[config.mk]
export PLATFORM = ihp-sg13g2
export DESIGN_NAME = imm_decode_ctrl
export DESIGN_NICKNAME = d
export VERILOG_FILES = /design/src/rtl/imm_decode_ctrl.sv
export SDC_FILE = /design/constraint.sdc
export NUM_CORES = 1
export LEC_CHECK = 0
export ABC_AREA = 1
export BUFFER_PORTS_ARGS = -buffer_cell sg13g2_buf_2
export CORE_ASPECT_RATIO = 0.6
export CORE_MARGIN = 24
export CORE_UTILIZATION = 35
export DETAILED_ROUTE_END_ITERATION = 16
export GPL_ROUTABILITY_DRIVEN = 1
export GPL_TIMING_DRIVEN = 0
export PLACE_DENSITY = 0.67
export SYNTH_ARGS = -nofsm -noshare
export SYNTH_HDL_FRONTEND = slang
export SYNTH_SLANG_ARGS = --single-unit
[constraint.sdc]
create_clock -name clk -period 1.1 [get_ports clk]
set_input_delay 0.055 -clock clk [delete_from_list [all_inputs] [get_ports clk]]
set_output_delay 0.055 -clock clk [all_outputs]
set_load 0.05 [all_outputs]
[src/rtl/imm_decode_ctrl.sv]
// Decode-stage controller: classifies each fetched instruction for the immediate
// extender and buffers up to two beats (output + skid register) behind a valid/ready handshake.
module imm_decode_ctrl #(
  parameter int CNT_W = 8
) (
  input  logic             clk,
  input  logic             rst_n,
  input  logic             flush,
  input  logic             in_valid,
  input  logic [31:0]      in_instr,
  output logic             in_ready,
  output logic             out_valid,
  input  logic             out_ready,
  output logic [31:0]      out_instr,
  output logic [1:0]       out_immsrc,
  output logic             out_uses_imm,
  output logic             out_illegal,
  output logic [CNT_W-1:0] illegal_cnt
);

  typedef enum logic [1:0] {ST_EMPTY, ST_ONE, ST_TWO} state_t;

  typedef struct packed {
    logic [31:0] instr;
    logic [1:0]  immsrc;
    logic        uses_imm;
    logic        illegal;
  } beat_t;

  localparam logic [CNT_W-1:0] CNT_ONE = {{(CNT_W-1){1'b0}}, 1'b1};
  localparam logic [CNT_W-1:0] CNT_MAX = {CNT_W{1'b1}};

  state_t           state_reg, state_next;
  beat_t            in_beat;
  beat_t            out_reg, out_next;
  beat_t            skid_reg, skid_next;
  logic [CNT_W-1:0] cnt_reg, cnt_next;
  logic             accept, consume;

  // Decode happens at the input so the class travels with the instruction word.
  always_comb begin
    in_beat.instr    = in_instr;
    in_beat.immsrc   = 2'b00;
    in_beat.uses_imm = 1'b0;
    in_beat.illegal  = 1'b0;
    case (in_instr[6:0])
      7'b0000011, 7'b0010011, 7'b1100111: in_beat.uses_imm = 1'b1;
      7'b0100011: begin
        in_beat.immsrc   = 2'b01;
        in_beat.uses_imm = 1'b1;
      end
      7'b1100011: in_beat.immsrc = 2'b10;
      7'b1101111: begin
        in_beat.immsrc   = 2'b11;
        in_beat.uses_imm = 1'b1;
      end
      7'b0110011: in_beat.uses_imm = 1'b0;
      default:    in_beat.illegal  = 1'b1;
    endcase
  end

  assign in_ready  = (state_reg != ST_TWO);
  assign out_valid = (state_reg != ST_EMPTY);
  assign accept    = in_valid && in_ready;
  assign consume   = out_valid && out_ready;

  always_comb begin
    state_next = state_reg;
    out_next   = out_reg;
    skid_next  = skid_reg;
    if (flush) begin
      state_next = ST_EMPTY;
    end else begin
      case (state_reg)
        ST_EMPTY: begin
          if (accept) begin
            out_next   = in_beat;
            state_next = ST_ONE;
          end
        end
        ST_ONE: begin
          if (accept && consume) begin
            out_next = in_beat;
          end else if (accept) begin
            skid_next  = in_beat;
            state_next = ST_TWO;
          end else if (consume) begin
            state_next = ST_EMPTY;
          end
        end
        ST_TWO: begin
          if (consume) begin
            out_next   = skid_reg;
            state_next = ST_ONE;
          end
        end
        default: state_next = ST_EMPTY;
      endcase
    end
  end

  // A consume in a flush cycle is still a delivery, so counting ignores flush.
  always_comb begin
    cnt_next = cnt_reg;
    if (consume && out_reg.illegal && (cnt_reg != CNT_MAX)) begin
      cnt_next = cnt_reg + CNT_ONE;
    end
  end

  always_ff @(posedge clk or negedge rst_n) begin
    if (!rst_n) begin
      state_reg <= ST_EMPTY;
      out_reg   <= '0;
      skid_reg  <= '0;
      cnt_reg   <= '0;
    end else begin
      state_reg <= state_next;
      out_reg   <= out_next;
      skid_reg  <= skid_next;
      cnt_reg   <= cnt_next;
    end
  end

  assign out_instr    = out_reg.instr;
  assign out_immsrc   = out_reg.immsrc;
  assign out_uses_imm = out_reg.uses_imm;
  assign out_illegal  = out_reg.illegal;
  assign illegal_cnt  = cnt_reg;

endmodule

=== Word-level counts from Yosys, hierarchy flattened ===
Index checks and enable logic that the tools add are counted.

* RAM bits: 0
* Logic and storage cells: 58
* Register bits: 82
* ROM bits: 0
* Memories kept: 0
* Latch bits: 0
* Output and inout bits: 46

* Muxes and demuxes: 14
* Shift-type cells: 0
* Reductions and logical operators: 13
* Divide/modulo/power cells: 0
* Eq/ne operators: 18
* Bitwise operators: 2
* Multipliers: 0
* Order comparisons: 0
* Add/subtract/negate cells: 1

{| class="wikitable"
|+ Operator list
! kind !! number
|-
| $mux W36 || 3
|-
| $pmux W36 S3 || 1
|-
| $eq A7 B7 Y1 const B || 3
|-
| $eq A7 B6 Y1 const B || 2
|-
| $mux W2 || 6
|-
| $pmux W2 S3 || 2
|-
| $ne A3 B3 Y1 const B || 3
|-
| $add A8 B1 Y8 const B || 1
|-
| $ne A2 B2 Y1 const B || 4
|-
| $ne A8 B8 Y1 const B || 1
|-
| $reduce_and A4 Y1 || 2
|-
| $eq A7 B2 Y1 const B || 1
|-
| $eq A7 B5 Y1 const B || 1
|-
| $reduce_or A7 Y1 || 1
|-
| $logic_and A1 B1 Y1 || 5
|-
| $reduce_and A5 Y1 || 1
|-
| $reduce_or A5 Y1 || 1
|-
| $ne A4 B4 Y1 const B || 1
|-
| $reduce_bool A3 Y1 || 1
|-
| $eq A2 B1 Y1 const B || 1
|-
| $eq A2 B2 Y1 const B || 1
|-
| $logic_not A2 Y1 || 1
|-
| $mux W1 || 2
|-
| $not A1 Y1 || 2
|-
| $reduce_bool A2 Y1 || 1
|}

=== Depth between registers and ports, before layout ===
Gate-level depths: netlist (run 1).

* Depth after elaboration: 7
* Mapped depth: 10
* Depth with buffers taken out: 9

=== Least setup slack after synthesis (run 1) ===
OpenSTA, ideal clock, no wires.

* Kind: reg2reg
* From: reg cnt_reg[0] (netlist: illegal_cnt[0])
* To: reg cnt_reg[5] (netlist: illegal_cnt[5])
* Path slack: -0.021 ns
* Clock period less this slack: 1.121 ns
* Library setup time: 0.118 ns
* Stages on the path, launching flop included: 9
* Path buffers: 0
* Required time: 0.982 ns
* Arrival: 1.003 ns
* Path through: dfrbpq_1 nand3_1 nor2b_2 nand2_2 nor2b_2 nand2b_2 nand2_2 nand2_1 nand2_1

* Word-level cells in the longest chain between the ends: 2
* Elaborated cells on any way between the ends: 3
* Classes of those cells: add/sub: 1; eq/ne: 1; reduce/logical: 1

{| class="wikitable"
|+ Ends and longest elaborated chain
! what !! line !! text
|-
| start, declared || 37 || <nowiki>logic [CNT_W-1:0] cnt_reg, cnt_next;</nowiki>
|-
| start signal, assigned || 120 || <nowiki>cnt_reg <= cnt_next;</nowiki>
|-
| branches (longest 2 deep; another with $add A8 B1 Y8) || n/a ||
|}

Several ways; the timed one is not identified.
A chain may end at the register's enable or synchronous reset.

=== Worst setup path after layout (run 1) ===
* From: reg state_reg[1]
* To: reg out_reg, in the netlist out_instr[21]

* Word-level cells in the longest chain between the ends: 5
* Elaborated cells on any way between the ends: 14
* Classes of those cells: eq/ne: 6; mux: 1; reduce/logical: 7

{| class="wikitable"
|+ Ends and longest elaborated chain
! what !! line !! text
|-
| start, declared || 33 || <nowiki>state_t state_reg, state_next;</nowiki>
|-
| start signal, assigned || 117 || <nowiki>state_reg <= state_next;</nowiki>
|-
| $ne A2 B2 Y1 / $reduce_bool A2 Y1 (equally long branches) || 62, 63 ||
|-
| $logic_and A1 B1 Y1 (on tied branches) || 64, 65 ||
|-
| $logic_and A1 B1 Y1 || 82 || <nowiki>if (accept && consume) begin</nowiki>
|-
| $ne A2 B2 Y1 (no line) || n/a ||
|-
| $reduce_and A5 Y1 (no line) || n/a ||
|-
| end signal, assigned || 118 || <nowiki>out_reg <= out_next;</nowiki>
|-
| end, declared || 35 || <nowiki>beat_t out_reg, out_next;</nowiki>
|}

Parallel ways exist; a longest one is shown, timed or not.

==> results of run 1 <==
[kinds of logic (layout without fill, tap and decap cells)]
kind of cell,after synthesis,after routing
mux,1,1
simple gates,178,178
xor+xnor,5,5
buf+inv,67,269
flops,82,82
compound gates,110,110
[power by group]
group	internal [mW]	total, mW	switching [mW]
clock network	2.21	3.23	1.02
registers	5.20	5.50	0.295
logic	0.877	2.37	1.49
total	8.29	11.1	2.81
[cell type report]
class	count	area [um^2]
clock buffer	17	749.3
fill	1073	9248
timing repair buffer	171	2090
buffer	23	364.7
sequential	82	4026
inverter	44	248.6
multi-input combinational	294	2553
clock inverter	14	76.20
[synthesized netlist by cell type, drive strengths merged (2+ instances only)]
library cell / n
a21oi: 25
buf: 23
dfrbpq: 82
inv: 44
nand2: 126
nand2b: 2
nand3: 11
nand4: 2
nor2: 26
nor2b: 6
nor3: 4
o21ai: 84
xnor2: 3
xor2: 2
[layout by cell type (no fill, tap or decap), drive strengths merged, types with 2 or more instances in the layout]
master	netlist	final
nand3	11	11
o21ai	84	84
nand2	126	126
nand4	2	2
xnor2	3	3
dlygate4sd3	0	33
dfrbpq	82	82
a21oi	25	25
inv	44	58
buf	23	178
nor2	26	26
xor2	2	2
nand2b	2	2
nor2b	6	6
nor3	4	4
[stage by stage]
stage | setup TNS, ns | total power [mW] | hold WS [ns]
2_1_floorplan | 0 | 6.842 | 0.1520
6_report | 0 | 11.10 | 0.1186
3_3_place_gp | -17.85 | 7.479 | 0.2418
4_1_cts | 0 | 11.00 | 0.1039
5_1_grt | -1.559 | 11.55 | 0.1175
3_5_place_dp | -14.67 | 7.592 | 0.2427
[worst max-delay path: cells and delay by family, from the launching register on]
family          cells  cell delay [ns]
simple gates        3             0.19
flops               1             0.23
buf+inv             4             0.31
compound gates      2             0.20
[routing by layer]
metal / up-vias / track usage
Metal5: - / 0
Metal4: 4 / 0
Metal3: 69 / 0.1168
Metal2: 1649 / 0.1413
Metal1: 1886 / -
[timing repair]
item                                    CTS  global route
pin swaps                                 3             9
endpoints found under the hold margin    49             0
resized for setup                        45            61
hold buffers                             33             0
setup buffers                             4            16
endpoints found under the setup margin   73            78
[path summary, 6_finish.rpt]
check                                          from                          to  slack (ns)
max in group asynchronous                     rst_n   out_instr[28]$_DFFE_PN0P_        0.45
setup reg to reg           state_reg[1]$_DFFE_PN0P_   out_instr[21]$_DFFE_PN0P_        0.02
min in group asynchronous                     rst_n     skid_reg[4]$_DFFE_PN0P_        0.30
setup / recovery           state_reg[1]$_DFFE_PN0P_   out_instr[21]$_DFFE_PN0P_        0.02
hold reg to reg            out_instr[4]$_DFFE_PN0P_    out_instr[4]$_DFFE_PN0P_        0.29
hold / removal                            out_ready  illegal_cnt[7]$_DFFE_PN0P_        0.12
==> metrics.txt, run 1 <==
outcome finished with violations; failing checks max-fanout violations; Initial Util 0.3630; Ports 83; ys flop type dfrbpq_1; H-Tree Depth 4; Detail Route Antenna Nets 0; worst-path cell chain nand2_2 -> o21ai_1 -> inv_1 -> nand2_2 -> buf_8 -> buf_8 -> buf_8 -> nand2_2 -> o21ai_1; share of layout cells above drive strength 1 0.2806; Worst setup EP type register; synthesized flop and latch total 82; DRT Pass-1 Iters 4; Well Taps 0; Syn Std Cell Area 7027 um^2; Syn Inst Count 443; fin area 10110 um^2; cell row count 28; WL final 17330 um; clk buf depth 2; max-fanout violation count 1; drc violations 0; Layout Nets 670; top-area cell type share of the netlist area 0.5717; vias in the first global route 3802; CTS Sinks slightly above 80; DP Cell Count 561; leakage power 666.4 nW; max layer used Metal5; crit-path max FO 8; DIE AREA approximately 36000 um^2; PortBufs 82; Hold Crit Class primary input to register; CTS tree done; ant diodes 0; Vias around 3600; post-synthesis mux area share 0.002582; worst hold path cell count 5; Simple-Gate Fraction of Synth Area 0.1967; fin crit period 1.082 ns; max FFs per register 36; Avg Vias per Cell about 5.6; Final Hold Fails 0; # setup viols final 0; Die W 230.9 um; largest family of logic cells by synthesized area simple AND/OR/NAND/NOR gates; chip height 157.8 um; initial antenna violation count 0; worst skew pair latency 0.30 ns; violation count after the first detailed-route iteration between 150 and 200; Final Non-Filler Cells 645; Metal4 WL about 290 um; first-pass GRT wire length 25980 um; Yosys Warn Count 1; post-place setup slack -0.2741 ns; Placed Area 8036 um^2; XOR/XNOR Fraction of Synth Area 0.01033; total CTS buffers 17; r2r worst-path depth 9; Area growth syn-to-layout 43.84%; clk_skew 0.01685 ns; Placeable Area 19360 um^2; Metal3 WL post-DR 8654 um; Worst path max stage delay 0.23 ns; post-DP HPWL 12950 um; RSZ-0062 raised after global routing true; GPL Wtd Cong 0.5367; WP data arrival 1.23 ns; Compound-Gate Fraction of Synth Area 0.1423; CTS clk-pin slew, worst paths 0.03 ns; DRT Metal2 WL 8365 um; Power Dens Cells between 1000 and 1500 nW/um^2; post-synth cell types 25; Syn Nets 480; slowest stage cell on the critical path dfrbpq_2; Worst EP required 1.25 ns; Post-Syn Area per Cell 15.86 um^2; Slew Limit Fails 0; worst setup margin 0.01780 ns; Max Cap Viol 0; sequential area share after synthesis 0.5717; Synth area leader dfrbpq_1; Crit Path Category register to register; Least-Margin Pin Slew 0.2678 ns; fmax 924.0 MHz; largest net degree at the start of global routing 17; top post-synthesis cells by area dfrbpq_1 57%, nand2_1 13%, o21ai_1 11%; Overall Global Routing Usage 0.06387; root buf cell buf_8; drt wl/cell ~27 um; VDD IR max 6.865 mV; crit start category register; fin crit share 0.9838; total gr overflow 0; final core utilization 0.5222; headroom to the max-slew limit 0.8932
Note: power is estimated with default switching activity, not from simulation.
==> run 2, diff against run 1 <==
==> constraint.sdc (replaced) <==
create_clock -name clk -period 1.1 [get_ports clk]
set_input_delay 0.22 -clock clk [delete_from_list [all_inputs] [get_ports clk]]
set_output_delay 0.22 -clock clk [all_outputs]
set_load 0.05 [all_outputs]
==> run 2 against run 1 <==
Compared with the run above: cell count shrank 4.2%; largest power group unchanged; the flow finishes with violations (max-fanout violations, negative setup slack); utilization decreased by 1.3 points; fmax shrank 2.1%; flip-flop and latch count did not move; critical path type unchanged; die area unchanged; worst setup slack lost 0.023 ns.
==> metrics.txt, run 2 (synthesis gave the netlist of run 1 again) <==
Final Hold Fails 0; total power around 11 mW; fin crit share 1.005; cts hold-fix bufs 0; leakage power 676.4 nW; post-DP HPWL roughly 13000 um; RSZ-0062 raised after global routing true; drc violations 0; Ports 83; Detail Route Antenna Nets 0; share of layout cells above drive strength 1 0.2994; violation count after the first detailed-route iteration 175; Initial Util 0.3630; failing checks max-fanout violations, negative setup slack; Overall Global Routing Usage 0.06347; max FFs per register 36; clk_skew 0.01600 ns; max-fanout violation count 1; Least-Margin Pin Slew 0.2588 ns; Max Cap Viol 0; fin area 9863 um^2; clk buf depth 2; DIE AREA 36430 um^2; Hold WS between 0.1 and 0.15 ns; Crit Path Category register to register; total gr overflow 0; Worst setup EP type register; headroom to the max-slew limit 0.8968; Avg Vias per Cell about 5.7; Die W 230.9 um; initial antenna violation count 0; WP data arrival about 1.3 ns; WL final 17130 um; CTS Sinks 82; H-Tree Depth 4; first-pass GRT wire length 25570 um; worst setup margin -0.005652 ns; Vias 3546; fmax 904.4 MHz; Area growth syn-to-layout 40.36%; total CTS buffers 17; Slew Limit Fails 0; chip height 157.8 um; VDD IR max 12.25 mV; drt wl/cell 27.71 um; Layout Nets 643; commonest non-fill, non-tap cell in the layout nand2_1; CTS tree done; post-place setup slack -0.2741 ns; fin crit period 1.106 ns; CTS clk-pin slew, worst paths 0.03 ns; PortBufs 82; outcome finished with violations; root buf cell buf_8; Placeable Area 19360 um^2; largest net degree at the start of global routing 17; GPL Wtd Cong approximately 0.54; crit start category register; vias in the first global route 3660; Well Taps 0; # setup viols final 1; cell row count 28; ant diodes 0; Worst EP required approximately 1.3 ns; DRT Pass-1 Iters 4; most frequent cells in the layout 107 x nand2_1, 88 x buf_2, 84 x o21ai_1, 77 x dfrbpq_1, 56 x inv_1; Placed Area 8036 um^2; Power Dens Cells around 1100 nW/um^2; crit-path max FO 8; Hold Crit Class primary input to register; setup TNS -0.005652 ns; worst skew pair latency approximately 0.3 ns
run 2: cell types whose count changed in the layout (fill, tap and decap cells not counted), sizes merged:
cell         previous run  this run
dlygate4sd3            33         0
buf                   178       184
run 2: area by class of cell:
type,count,area (um^2)
flip-flops and latches,82,4026
plain buffers,23,509.8
inverters,44,246.8
repair buffers,144,1686
fillers,1091,9493
clock buffers,17,749.3
multi-input cells,294,2569
clock inverters,14,76.20
run 2: layer usage:
layer   GRT usage  vias to the layer above  wire length (um)
Metal1          -                     1831                 -
Metal5          0                        -                 0
Metal4          0                        0               304
Metal2     0.1393                     1652              8054
Metal3     0.1169                       63              8768
run 2: report_power, final:
group,internal (mW),switching (mW)
Clock,2.21,1.01
Sequential,5.20,0.298
Combinational,0.873,1.49
run 2: what timing repair did:
item	in CTS	in global routing
pin swaps	2	10
endpoints found under the setup margin	73	80
setup buffers	9	18
gates resized for setup	52	74
run 2: worst paths after layout:
kind,to,slack (ns),startpoint,depth (start not counted)
min in group asynchronous,skid_reg[4]$_DFFE_PN0P_,0.44,rst_n,3
max in group asynchronous,out_instr[21]$_DFFE_PN0P_,0.29,rst_n,4
setup reg to reg,out_instr[13]$_DFFE_PN0P_,-0.006,state_reg[1]$_DFFE_PN0P_,6
hold / removal,skid_reg[34]$_DFFE_PN0P_,0.11,in_instr[30],3
hold reg to reg,out_instr[19]$_DFFE_PN0P_,0.29,out_instr[19]$_DFFE_PN0P_,2
setup / recovery,out_instr[13]$_DFFE_PN0P_,-0.006,state_reg[1]$_DFFE_PN0P_,6
run 2: per-stage QoR:
stage | cells | util
6_report | 618 | 0.5096
5_1_grt | 618 | 0.5096
4_1_cts | 601 | 0.4747
3_5_place_dp | 561 | 0.4152
3_3_place_gp | 525 | 0.4017
2_1_floorplan | 443 | -
run 2: worst max-delay path: stages (launching register included):
cell and delay, ns:
dfrbpq_2 0.22, inv_1 0.09, nor2_1 0.14, buf_1 0.15, buf_4 0.15, o21ai_1 0.09
o21ai_1 0.12
==> run 3, diff against run 2 <==
--- a/config.mk
+++ b/config.mk
@@ -7,6 +7,7 @@
 export LEC_CHECK = 0
 export ABC_AREA = 1
 export BUFFER_PORTS_ARGS = -buffer_cell sg13g2_buf_2
+export CAP_MARGIN = 10
 export CORE_ASPECT_RATIO = 0.6
 export CORE_MARGIN = 24
 export CORE_UTILIZATION = 35
@@ -14,6 +15,7 @@
 export GPL_ROUTABILITY_DRIVEN = 1
 export GPL_TIMING_DRIVEN = 0
 export PLACE_DENSITY = 0.67
+export SETUP_SLACK_MARGIN = 0.05
 export SYNTH_ARGS = -nofsm -noshare
 export SYNTH_HDL_FRONTEND = slang
 export SYNTH_SLANG_ARGS = --single-unit
==> run 3 against run 2 <==
Compared with the run above: the flow finishes with violations (max-fanout violations); worst setup slack gained 0.0090 ns; global-route usage about the same; combinational power rose by 10%; sequential share of layout area down 2.1 points; non-clock buffer count is 5 higher; first-iteration DRC count grew 14%; clock skew decreased by 0.011 ns; critical path depth fell by 1; largest cell class unchanged.
==> metrics.txt, run 3 (synthesis gave the netlist of run 1 again) <==
cell row count 28; Hold Crit Class primary input to register; failing checks max-fanout violations; total gr overflow 0; RSZ-0062 raised after global routing true; Power Dens Cells 1092 nW/um^2; chip height 157.8 um; Die W about 230 um; VDD IR max around 11 mV; final core utilization 0.5367; worst setup margin 0.003322 ns; Overall Global Routing Usage 0.06339; largest net degree at the start of global routing 17; # setup viols final 0; Vias roughly 3600; CTS clk-pin slew, worst paths 0.03 ns; Initial Util 0.3630; crit start category register; reg2reg start state_reg[1]$_DFFE_PN0P_; Worst EP required 0.88 ns; hold_sp in_instr[11]; drc violations 0; root buf cell buf_8; worst hold path cell count 3; DRT Pass-1 Iters 4; Ports 83; Final Hold Fails 0; most frequent cells in the layout 88 x buf_2, 84 x o21ai_1, 82 x nand2_1, 77 x dfrbpq_1, 55 x inv_1; GPL Wtd Cong roughly 0.53; violation count after the first detailed-route iteration 200; clk_skew 0.004760 ns; slowest stage cell on the critical path dfrbpq_2; Crit Path Category register to output pin; WP data arrival 0.88 ns; Max Cap Viol 0; ant diodes 0; outcome finished with violations; setup TNS 0 ns; Well Taps 0; Final Non-Filler Cells 623; Least-Margin Pin Slew 0.2550 ns; CTS tree done; headroom to the max-slew limit 0.8983; RR Endpoint out_uses_imm$_DFFE_PN0P_; Layout Nets 648; WL final roughly 18000 um; post-DP HPWL 13330 um; Slew Limit Fails 0; drt wl/cell 29.20 um; worst skew pair latency approximately 0.30 ns; share of layout cells above drive strength 1 0.3884; Avg Vias per Cell a little under 6; H-Tree Depth 4; leakage power 653.8 nW; clk buf depth 2; commonest non-fill, non-tap cell in the layout buf_2; initial antenna violation count 0; Area growth syn-to-layout 47.84%; Worst setup EP type output pin; R2R Setup Slk ~0.020 ns; Hold EP skid_reg[15]$_DFFE_PN0P_; PortBufs between 80 and 90; post-place setup slack -0.2748 ns; fmax 911.8 MHz; CTS Sinks just over 80; r2r worst-path depth 10; vias in the first global route approximately 3700; Crit. Startpoint state_reg[0]$_DFFE_PN0P_; fin crit period 1.097 ns; Worst path max stage delay 0.21 ns; max FFs per register 36; Detail Route Antenna Nets 0; fin crit share 0.9970; worst-path cell chain inv_4 -> nand2_2 -> buf_4 -> buf_8 -> buf_16; crit-path max FO 4; DP Cell Count 562; max-fanout violation count 1; first-pass GRT wire length 25830 um; total CTS buffers 17; DIE AREA 36430 um^2; Placeable Area 19360 um^2
run 3: report_power, final:
group,switching [mW],internal (mW),total (mW)
clock,1.02,2.21,3.23
sequential,0.314,5.20,5.52
combinational,1.59,1.00,2.60
run 3: repair_timing:
action,in CTS,in global routing
resized for setup,79,108
hold endpoints to repair,0,0
setup buffers,9,22
endpoints found under the setup margin,82,83
hold buffers,0,0
pin swaps,5,21
gates cloned,0,0
run 3: cell type report:
class	instances	area, um^2
Fill cell	1062	8967
Sequential cell	82	4026
Multi-Input combinational cell	294	2794
Timing Repair Buffer	149	1865
Clock buffer	17	749.3
Buffer	23	629.6
Inverter	44	248.6
Clock inverter	14	76.20
run 3: routing by layer:
metal	GRT usage	vias to the layer above	wire length, um
Metal1	-	1834	-
Metal4	0.0007458	2	540
Metal2	0.1438	1697	8933
Metal3	0.1127	85	8681
Metal5	0	-	37
run 3: how the worst max path moves through the flow:
| stage | endpoint | cells past startpoint |
|---|---|---|
| final | in_ready | 5 |
| after global routing | illegal_cnt[4]$_DFFE_PN0P_ | 8 |
| after CTS | in_ready | 5 |
| after detailed placement | out_instr[9]$_DFFE_PN0P_ | 9 |
| after global placement | out_instr[11]$_DFFE_PN0P_ | 1 |
| after floorplan | illegal_cnt[5]$_DFFE_PN0P_ | 7 |
run 3: critical path, delay by kind of cell, from the launching register on:
kind,cells,cell delay [ns]
flops,1,0.21
buf+inv,4,0.30
simple gates,1,0.08
run 3: per-stage QoR:
stage / hold WS, ns / area (um^2) / total power [mW]
final: 0.1037 / 10390 / 11.34
after global routing: 0.08448 / 10390 / 11.76
after CTS: 0.09554 / 9426 / 11.03
after detailed placement: 0.2810 / 8049 / 7.615
after global placement: 0.2750 / 7780 / 7.491
after floorplan: 0.2679 / 7036 / 6.847
